**src/rtl/calendar_gen_if.sv**
```systemverilog
// Calendar generator bus: day-carry/adjust controls in, date fields and status out.
interface calendar_gen_if #(
    parameter int YEAR_W = 7
);
    logic              day_carry;
    logic [2:0]        set_sel;
    logic              inc;
    logic              dec;
    logic [YEAR_W-1:0] year;
    logic [3:0]        mon;
    logic [4:0]        day;
    logic [2:0]        wday;
    logic              year_carry;
    logic              pend_ovf;

    modport master (
        output day_carry, set_sel, inc, dec,
        input  year, mon, day, wday, year_carry, pend_ovf
    );

    modport slave (
        input  day_carry, set_sel, inc, dec,
        output year, mon, day, wday, year_carry, pend_ovf
    );
endinterface

```
**src/rtl/calendar_gen.sv**
```systemverilog
// Calendar generator: year/month/day/weekday with field adjust and queued day carries.
// Define CAL_LEAP_EN to give February 29 days in leap years; otherwise it is always 28.
module calendar_gen #(
    parameter int unsigned YEAR_BASE = 2000,
    parameter int          YEAR_W    = 7,
    parameter int unsigned YEAR_MAX  = 99,
    parameter int unsigned WDAY_INIT = 6,
    parameter int          PEND_W    = 2
) (
    input  logic          clk,
    input  logic          reset_n,
    calendar_gen_if.slave bus
);
    localparam logic [YEAR_W-1:0] YMAX      = YEAR_MAX[YEAR_W-1:0];
    localparam logic [PEND_W-1:0] PEND_FULL = '1;

    logic [YEAR_W-1:0] year_q, year_adj, year_adv;
    logic [3:0]        mon_q, mon_adj, mon_adv;
    logic [4:0]        day_q, day_adj, day_adv;
    logic [2:0]        wday_q, wday_adj, wday_adv;
    logic [PEND_W-1:0] pend_q;
    logic              year_carry_q, pend_ovf_q;
    logic              wrap_adv, adj_mode, step_up, step_dn;
    logic [4:0]        feb_cur, feb_adj, len_cur, len_adj, day_step;

    function automatic logic [4:0] month_len(input logic [3:0] m, input logic [4:0] feb);
        case (m)
            4'd2:                       return feb;
            4'd4, 4'd6, 4'd9, 4'd11:    return 5'd30;
            default:                    return 5'd31;
        endcase
    endfunction

`ifdef CAL_LEAP_EN
    function automatic logic [4:0] feb_len(input logic [YEAR_W-1:0] y);
        int unsigned a;
        a = YEAR_BASE + 32'(y);
        return ((a % 32'd4 == 32'd0) && ((a % 32'd100 != 32'd0) || (a % 32'd400 == 32'd0)))
               ? 5'd29 : 5'd28;
    endfunction

    assign feb_cur = feb_len(year_q);
    assign feb_adj = feb_len(year_adj);
`else
    assign feb_cur = 5'd28;
    assign feb_adj = 5'd28;
`endif

    assign adj_mode = (bus.set_sel >= 3'd1) && (bus.set_sel <= 3'd4);
    assign step_up  = bus.inc & ~bus.dec;
    assign step_dn  = bus.dec & ~bus.inc;
    assign len_cur  = month_len(mon_q, feb_cur);
    assign len_adj  = month_len(mon_adj, feb_adj);

    // One-day advance with ripple into month and year.
    always_comb begin
        wrap_adv = 1'b0;
        day_adv  = day_q + 5'd1;
        mon_adv  = mon_q;
        year_adv = year_q;
        wday_adv = (wday_q >= 3'd6) ? 3'd0 : wday_q + 3'd1;
        if (day_q >= len_cur) begin
            day_adv = 5'd1;
            if (mon_q >= 4'd12) begin
                mon_adv = 4'd1;
                if (year_q >= YMAX) begin
                    year_adv = '0;
                    wrap_adv = 1'b1;
                end else begin
                    year_adv = year_q + YEAR_W'(1);
                end
            end else begin
                mon_adv = mon_q + 4'd1;
            end
        end
    end

    always_comb begin
        year_adj = year_q;
        mon_adj  = mon_q;
        wday_adj = wday_q;
        day_step = day_q;
        if (step_up || step_dn) begin
            case (bus.set_sel)
                3'd1: year_adj = step_up ? ((year_q >= YMAX) ? '0 : year_q + YEAR_W'(1))
                                         : ((year_q == '0) ? YMAX : year_q - YEAR_W'(1));
                3'd2: mon_adj  = step_up ? ((mon_q >= 4'd12) ? 4'd1 : mon_q + 4'd1)
                                         : ((mon_q <= 4'd1) ? 4'd12 : mon_q - 4'd1);
                3'd3: day_step = step_up ? ((day_q >= len_cur) ? 5'd1 : day_q + 5'd1)
                                         : ((day_q <= 5'd1) ? len_cur : day_q - 5'd1);
                3'd4: wday_adj = step_up ? ((wday_q >= 3'd6) ? 3'd0 : wday_q + 3'd1)
                                         : ((wday_q == 3'd0) ? 3'd6 : wday_q - 3'd1);
                default: ;
            endcase
        end
    end

    // Year/month edits can shorten the month; the day follows in the same update.
    assign day_adj = (day_step > len_adj) ? len_adj : day_step;

    always_ff @(posedge clk or negedge reset_n) begin
        if (!reset_n) begin
            year_q       <= '0;
            mon_q        <= 4'd1;
            day_q        <= 5'd1;
            wday_q       <= WDAY_INIT[2:0];
            pend_q       <= '0;
            year_carry_q <= 1'b0;
            pend_ovf_q   <= 1'b0;
        end else begin
            year_carry_q <= 1'b0;
            if (!adj_mode) begin
                if (bus.day_carry || (pend_q != '0)) begin
                    year_q       <= year_adv;
                    mon_q        <= mon_adv;
                    day_q        <= day_adv;
                    wday_q       <= wday_adv;
                    year_carry_q <= wrap_adv;
                    if (!bus.day_carry) begin
                        pend_q <= pend_q - PEND_W'(1);
                    end
                end
            end else begin
                year_q <= year_adj;
                mon_q  <= mon_adj;
                day_q  <= day_adj;
                wday_q <= wday_adj;
                if (bus.day_carry) begin
                    if (pend_q == PEND_FULL) begin
                        pend_ovf_q <= 1'b1;
                    end else begin
                        pend_q <= pend_q + PEND_W'(1);
                    end
                end
            end
        end
    end

    assign bus.year       = year_q;
    assign bus.mon        = mon_q;
    assign bus.day        = day_q;
    assign bus.wday       = wday_q;
    assign bus.year_carry = year_carry_q;
    assign bus.pend_ovf   = pend_ovf_q;
endmodule

```
**src/flat_wrapper.sv**
```systemverilog
// flat-port wrapper written by rule: the top's interface ports become plain ports
module calendar_gen_flat 
#(
    parameter int unsigned YEAR_BASE = 2000,
    parameter int          YEAR_W    = 7,
    parameter int unsigned YEAR_MAX  = 99,
    parameter int unsigned WDAY_INIT = 6,
    parameter int          PEND_W    = 2
)
  (clk, reset_n, bus_day_carry, bus_set_sel, bus_inc, bus_dec, bus_year, bus_mon, bus_day, bus_wday, bus_year_carry, bus_pend_ovf);
  calendar_gen_if #(.YEAR_W(YEAR_W)) bus_i ();
  input  logic clk;
  input  logic reset_n;
  input wire logic [$bits(bus_i.day_carry)-1:0] bus_day_carry;
  input wire logic [$bits(bus_i.set_sel)-1:0] bus_set_sel;
  input wire logic [$bits(bus_i.inc)-1:0] bus_inc;
  input wire logic [$bits(bus_i.dec)-1:0] bus_dec;
  output wire logic [$bits(bus_i.year)-1:0] bus_year;
  output wire logic [$bits(bus_i.mon)-1:0] bus_mon;
  output wire logic [$bits(bus_i.day)-1:0] bus_day;
  output wire logic [$bits(bus_i.wday)-1:0] bus_wday;
  output wire logic [$bits(bus_i.year_carry)-1:0] bus_year_carry;
  output wire logic [$bits(bus_i.pend_ovf)-1:0] bus_pend_ovf;
  assign bus_i.day_carry = bus_day_carry;
  assign bus_i.set_sel = bus_set_sel;
  assign bus_i.inc = bus_inc;
  assign bus_i.dec = bus_dec;
  assign bus_year = bus_i.year;
  assign bus_mon = bus_i.mon;
  assign bus_day = bus_i.day;
  assign bus_wday = bus_i.wday;
  assign bus_year_carry = bus_i.year_carry;
  assign bus_pend_ovf = bus_i.pend_ovf;
  calendar_gen #(.YEAR_BASE(YEAR_BASE), .YEAR_W(YEAR_W), .YEAR_MAX(YEAR_MAX), .WDAY_INIT(WDAY_INIT), .PEND_W(PEND_W)) u_core (.clk(clk), .reset_n(reset_n), .bus(bus_i));
endmodule
```
**config.mk**
```make
export PLATFORM = ihp-sg13g2
export DESIGN_NAME = calendar_gen_flat
export DESIGN_NICKNAME = d
export VERILOG_FILES = /design/src/rtl/calendar_gen_if.sv /design/src/rtl/calendar_gen.sv /design/src/flat_wrapper.sv
export SDC_FILE = /design/constraint.sdc
export NUM_CORES = 1
export LEC_CHECK = 0
export BUFFER_PORTS_ARGS = -buffer_cell sg13g2_buf_2
export CORE_ASPECT_RATIO = 1.25
export CORE_MARGIN = 22
export CORE_UTILIZATION = 55
export DETAILED_ROUTE_END_ITERATION = 16
export GPL_ROUTABILITY_DRIVEN = 0
export PLACE_DENSITY = 0.79
export SYNTH_ARGS = -nofsm -noshare
export SYNTH_HDL_FRONTEND = slang
export SYNTH_SLANG_ARGS = --single-unit
```
**constraint.sdc**
```tcl
create_clock -name clk -period 1.5 [get_ports clk]
set_input_delay 0.375 -clock clk [delete_from_list [all_inputs] [get_ports clk]]
set_output_delay 0.375 -clock clk [all_outputs]
set_load 0.005 [all_outputs]
```
==> impl_metrics.yaml, run 1 <==
clock_network:
  cts_sinks: 23
  clk_pin_slew_ns: 0.05
  cts.path.max_buffers: 2
  hold_buffers: 0
  tritoncts: "done"
  ctsRootBufferMaster: "buf_4"
  clock_latency_ns: 0.20
  numCtsBuffers: 5
  cts_htree_levels: 2
timing:
  setup_viol: 0
  slew_viol_final: 0
  rsz0062_at_grt: "true"
  max_slew.worst_pin.slew_ns: 0.237
  layout_setup_ws_ns: 0.0185
  max_freq_mhz: 675
  fin_skew_ns: 0.00503
  maxSlewHeadroom_pct: 90.5
  finalCritPeriodShare_pct: 98.8
  period_minus_slack_ns: 1.48
  hold_violations: 0
  drv_fanout: 0
pwr:
  p_sw_mw: 1.50
  p_leak_nw: 155
  powerDensity_nw_per_um2: 717
  p_clk_share_pct: 7.2
  seq_power_share_pct: 37.5
  p_int_mw: 2.21
  swShare_pct: 40.4
  worst_ir_drop_vdd_mv: 9.41
  combPwrFrac_pct: 55.2
critical_path:
  slowest_delay_ns: 0.24
  cp-start-kind: "input port"
  worst_ep_arrival_time_ns: 1.56
  cpMaxStageDelayCell: "nand3_1"
  worstPathMaxFanout: 5
  crit_type: "in -> reg"
  worstPathRequired_ns: 1.57
  endpoint_kind: "register"
  crit_chain: "buf_16 > xor2_1 > nand3_1 > o21ai_1 > nand4_1 > buf_2 > nor2_2 > or3_1 > a221oi_1"
final_layout:
  regArea_um2: 1130
  synthToLayoutAreaGrowth_pct: 26.5
  final_common_cell: "buf_1"
  nNetsFinal: 455
  multi_input_area_um2: 2740
  drive_gt1_share_pct: 16.1
  fin_cells: 446
  nFillCells: 382
  most-common-layout-cells: "buf_1, o21ai_1, buf_2"
  diodes: 0
drt:
  via_per_inst: 6.60
  firstDrtPassIters: 4
  antenna_left: 0
  drc: 0
  drtIter0Drc: 279
  avgRoutedWirePerCell_um: 22.2
  totalWireLength_mm: 9.92
  vias: 2943
synth:
  netlist_area_um2: 4090
  synth_nets: 340
  synth_xor_area_share_pct: 0.710
  netlist_instances: 332
  yosys.area_share.simple_pct: 35.6
  syn_area_per_cell_um2: 12.3
  synth.distinct_cells: 33
  synth_warnings: 1
  synth-compound-area-share_pct: 26.9
  muxShareOfSynthArea_pct: 2.66
  ys_seq_area_share_pct: 27.6
  ys_ff_latch: 23
  synth_comb_area_leader: "simple AND/OR/NAND/NOR gates"
  synthFlopType: "dfrbpq_1"
placed_design:
  dp_hpwl_mm: 7.85
  dp_slack_ns: -0.177
  portBuffers: 28
  dp.cells: 430
global_route:
  busiest_layer: "Metal2"
  grt_start_max_net_pins: 9
  antenna_found_initial: 0
  use_metal3_pct: 10.5
  grt.total_usage_pct: 7.98
  use_metal4_pct: 0
  metal2_usage_pct: 22.9
  grt_pass1_wl_mm: 15.6
  gr-total-overflow: 0
  grt_pass1_vias: 2613
die:
  die_area_um2: 17000
  die_width_um: 121
  die-height_um: 140
  core_area_um2: 7260
  rows: 25
  initial_core_util_pct: 56.3
  tap_cells: 0
  io_pins: 29
job:
  maxCapViolations: 0
hold_path:
  hold_path_class: "reg -> reg"
outcome:
  outcome: "finished, final reports clean"
## sequential cells by signal, indices dropped and copies added (netlist names)
register               flops
u_core.bus.year_carry      1
u_core.bus.day             5
u_core.bus.mon             4
u_core.bus.wday            3
u_core.pend_q              2
u_core.bus.pend_ovf        1
u_core.bus.year            7
## cells in the mapped netlist (2+ instances only)
cell type	instances	share of area, %
and4_1	2	0.71
or3_1	7	2.2
nor3_2	2	0.80
a21oi_1	24	5.3
dfrbpq_1	23	28
mux2_1	6	2.7
nand4_1	10	2.7
a221oi_1	14	5.0
nor3_1	15	3.3
nand3_1	13	2.9
nor4_1	9	2.4
or2_1	9	2.0
a21o_1	9	2.8
and3_1	3	0.93
and2_1	10	2.2
buf_1	16	2.8
or4_1	3	1.1
buf_2	4	0.89
a22oi_1	8	2.1
xor2_1	2	0.71
o21ai_1	51	11
inv_1	15	2.0
nor2_1	26	4.6
nand2b_1	6	1.3
nand3b_1	2	0.62
nand2_1	24	4.3
buf_4	2	0.71
nor2b_1	12	2.7
## stage by stage
step / setup TNS [ns] / util, % / power, mW / cell area (um^2) / hold WS [ns]
after global placement: -0.358 / 67.3 / 3.26 / 4880 / 0.273
after global routing: -0.117 / 71.3 / 3.98 / 5170 / 0.311
final: 0 / 71.3 / 3.71 / 5170 / 0.283
after detailed placement: -0.562 / 67.3 / 3.32 / 4880 / 0.277
after CTS: 0 / 68.8 / 3.61 / 4990 / 0.289
after floorplan: 0 / - / 2.56 / 4090 / 0.271
## what timing repair did
item	CTS	global route
endpoints found under the hold margin	0	0
pin swaps	4	14
resized for setup	3	17
endpoints found under the setup margin	2	9
setup buffers	3	7
## final cells by class
class | instances | share of cell area (%)
Clock buffer | 5 | 1.40
Clock inverter | 1 | 0.105
Inverter | 16 | 1.72
Multi-Input combinational cell | 271 | 53.1
Sequential cell | 23 | 21.9
Timing Repair Buffer | 130 | 21.8
## path summary, 6_finish.rpt
kind / startpoint / endpoint / slack, ns / depth (start not counted)
worst max-delay path: bus_inc / u_core.bus.day[0]$_DFFE_PN1P_ / 0.02 / 9
worst min-delay path: u_core.bus.pend_ovf$_DFFE_PN0P_ / u_core.bus.pend_ovf$_DFFE_PN0P_ / 0.28 / 1
worst max register to register: u_core.bus.mon[2]$_DFFE_PN0P_ / u_core.bus.day[0]$_DFFE_PN1P_ / 0.06 / 8
worst min register to register: u_core.bus.pend_ovf$_DFFE_PN0P_ / u_core.bus.pend_ovf$_DFFE_PN0P_ / 0.28 / 1
max in group asynchronous: reset_n / u_core.bus.day[3]$_DFFE_PN0P_ / 0.79 / 2
min in group asynchronous: reset_n / u_core.bus.year[4]$_DFFE_PN0P_ / 0.40 / 1
## logic make-up (layout without fill, tap and decap cells)
family | count (synthesis) | count (layout)
mux | 6 | 6
simple gates | 156 | 156
xor+xnor | 2 | 2
buf+inv | 38 | 152
flops | 23 | 23
compound gates | 107 | 107
## worst max-delay path: cells and delay by family
| kind | cells | cell delay (ns) |
|---|---|---|
| AO/OA/AOI/OAI | 2 | 0.25 |
| XOR/XNOR | 1 | 0.14 |
| buffers and inverters | 2 | 0.19 |
| AND/OR/NAND/NOR | 4 | 0.60 |
## power groups by stage
| stage | clock [mW] | combinational (mW) | sequential [mW] |
|---|---|---|---|
| floorplan | 0 | 1.21 | 1.36 |
| global placement | 0 | 1.88 | 1.38 |
| detailed placement | 0 | 1.93 | 1.39 |
| CTS | 0.272 | 1.95 | 1.39 |
| global route | 0.296 | 2.26 | 1.42 |
| finish | 0.268 | 2.05 | 1.39 |
## metal layers
metal	vias to the layer above	wire [um]
Metal5	-	22
Metal4	4	773
Metal3	143	3790
Metal2	1334	5340
Metal1	1462	-
Power figures use the tool's default switching activity.
==> run 2: changes to the inputs <==
--- a/config.mk
+++ b/config.mk
@@ -9,9 +9,11 @@
 export CORE_ASPECT_RATIO = 1.25
 export CORE_MARGIN = 22
 export CORE_UTILIZATION = 55
+export CTS_CLUSTER_DIAMETER = 60
 export DETAILED_ROUTE_END_ITERATION = 16
 export GPL_ROUTABILITY_DRIVEN = 0
 export PLACE_DENSITY = 0.79
+export REMOVE_ABC_BUFFERS = 1
 export SYNTH_ARGS = -nofsm -noshare
 export SYNTH_HDL_FRONTEND = slang
 export SYNTH_SLANG_ARGS = --single-unit
==> run 2 against run 1 <==
Against the previous run: combinational power decreased by 3%; clock power decreased by 1%; largest power group unchanged; sequential cell count unchanged; core utilization decreased by 1.0 points; largest cell class unchanged; register-to-register slack got worse by 0.03 ns; maximum frequency increased by 0.17%; die area unchanged; clock skew increased by 0.0020 ns; hold slack about the same.
==> impl_metrics.yaml, run 2 (synthesis results as in run 1) <==
timing:
  setup_viol: 0
  drv_fanout: 0
  maxSlewHeadroom_pct: 91.0
  max_freq_mhz: 676
  fin_skew_ns: 0.00702
  hold_violations: 0
  period_minus_slack_ns: 1.48
  finalCritPeriodShare_pct: 98.6
  max_slew.worst_pin.slew_ns: 0.226
  slew_viol_final: 0
critical_path:
  worst_ep_arrival_time_ns: 1.53
  reg2reg_from: "u_core.bus.mon[0]$_DFFE_PN1P_"
  r2r_end: "u_core.bus.mon[3]$_DFFE_PN0P_"
  worstPathRequired_ns: 1.55
  worstPathMaxFanout: 5
  r2r_setup_slack_ns: 0.03
  endpoint_kind: "register"
  cp-start-kind: "input port"
  crit_type: "in -> reg"
  setup.worst_path.start: "bus_set_sel[1]"
  worstSetupEndpoint: "u_core.bus.day[0]$_DFFE_PN1P_"
  rr_worst_depth: 9
drt:
  drc: 0
  wl_metal3_mm: 3.72
  drtIter0Drc: 388
  vias: 2963
  firstDrtPassIters: 4
  totalWireLength_mm: 10.1
  wl_metal2_mm: 5.52
  dr_wl_metal4_um: 832
  via_per_inst: 6.64
  antenna_left: 0
  avgRoutedWirePerCell_um: 22.6
die:
  rows: 25
  initial_core_util_pct: 56.3
  tap_cells: 0
  die_width_um: 121
  core_area_um2: 7260
  die-height_um: 140
  die_area_um2: 17000
  io_pins: 29
placed_design:
  dp_hpwl_mm: 7.83
  portBuffers: 28
clock_network:
  cts_sinks: 23
  clk_pin_slew_ns: 0.05
  cts_htree_levels: 2
  ctsRootBufferMaster: "buf_4"
  clock_latency_ns: 0.19
  hold_buffers: 0
  cts.path.max_buffers: 2
  numCtsBuffers: 5
  tritoncts: "done"
final_layout:
  most-common-layout-cells: "buf_1, o21ai_1, buf_2"
  diodes: 0
  nFillCells: 394
  largest_register_ffs: 7
  final_core_util_pct: 70.3
  nNetsFinal: 455
  final_common_cell: "buf_1"
  synthToLayoutAreaGrowth_pct: 24.7
  drive_gt1_share_pct: 14.6
job:
  maxCapViolations: 0
pwr:
  worst_ir_drop_vdd_mv: 4.32
  p_leak_nw: 157
  finalPower_mw: 3.66
  powerDensity_nw_per_um2: 717
outcome:
  outcome: "finished, final reports clean"
hold_path:
  hold_path_class: "reg -> reg"
global_route:
  gr-total-overflow: 0
  grt_start_max_net_pins: 9
  antenna_found_initial: 0
  grt_pass1_vias: 2657
  grt_pass1_wl_mm: 15.5
  grt.total_usage_pct: 7.87
-- run 2: layer usage --
layer	up-vias	share of wire (%)	track usage, %
Metal5	-	0	0
Metal4	0	8.3	0.364
Metal3	162	37	10.5
Metal2	1341	55	22.1
Metal1	1460	-	-
-- run 2: repair_timing --
item,in CTS,in global routing
hold endpoints to repair,0,0
setup buffers,1,11
gates resized for setup,0,15
pin swaps,0,15
endpoints found under the setup margin,2,10
-- run 2: power by group --
| part | switching [mW] | internal (mW) |
|---|---|---|
| logic | 1.11 | 0.872 |
| registers | 0.226 | 1.19 |
| clock network | 0.139 | 0.125 |
-- run 2: cell type report --
cell class	instances	area (um^2)	area share, %
clock buffers	5	72.6	1.42
clock inverters	1	5.44	0.107
inverters	16	88.9	1.74
multi-input cells	271	2730	53.5
flip-flops and latches	23	1130	22.2
repair buffers	130	1070	21.0
-- run 2: worst min-delay path by stage --
stage          slack (ns)  cells past startpoint                              end                       startpoint
2_1_floorplan        0.27                      1  u_core.bus.pend_ovf$_DFFE_PN0P_  u_core.bus.pend_ovf$_DFFE_PN0P_
3_3_place_gp         0.27                      1  u_core.bus.pend_ovf$_DFFE_PN0P_  u_core.bus.pend_ovf$_DFFE_PN0P_
3_5_place_dp         0.27                      1  u_core.bus.pend_ovf$_DFFE_PN0P_  u_core.bus.pend_ovf$_DFFE_PN0P_
4_1_cts              0.29                      1  u_core.bus.pend_ovf$_DFFE_PN0P_  u_core.bus.pend_ovf$_DFFE_PN0P_
5_1_grt              0.29                      1  u_core.bus.pend_ovf$_DFFE_PN0P_  u_core.bus.pend_ovf$_DFFE_PN0P_
6_report             0.28                      1  u_core.bus.pend_ovf$_DFFE_PN0P_  u_core.bus.pend_ovf$_DFFE_PN0P_
-- run 2: stage by stage --
step / hold slack [ns] / instances / area (um^2) / setup WS [ns] / TNS [ns]
floorplan: 0.271 / 310 / 3910 / -0.0977 / -0.375
global placement: 0.273 / 428 / 4840 / -0.143 / -0.448
detailed placement: 0.275 / 428 / 4840 / -0.167 / -0.730
CTS: 0.288 / 435 / 4930 / 0.0368 / 0
global route: 0.294 / 446 / 5100 / -0.0517 / -0.138
finish: 0.283 / 446 / 5100 / 0.0210 / 0
-- run 2: critical path: stages --
cell	delay, ns
buf_2	0.06
nor2b_1	0.14
nand3_1	0.12
buf_4	0.11
buf_1	0.07
o21ai_1	0.10
o21ai_1	0.13
buf_1	0.10
nor3_1	0.11
a21oi_1	0.09
a221oi_1	0.12
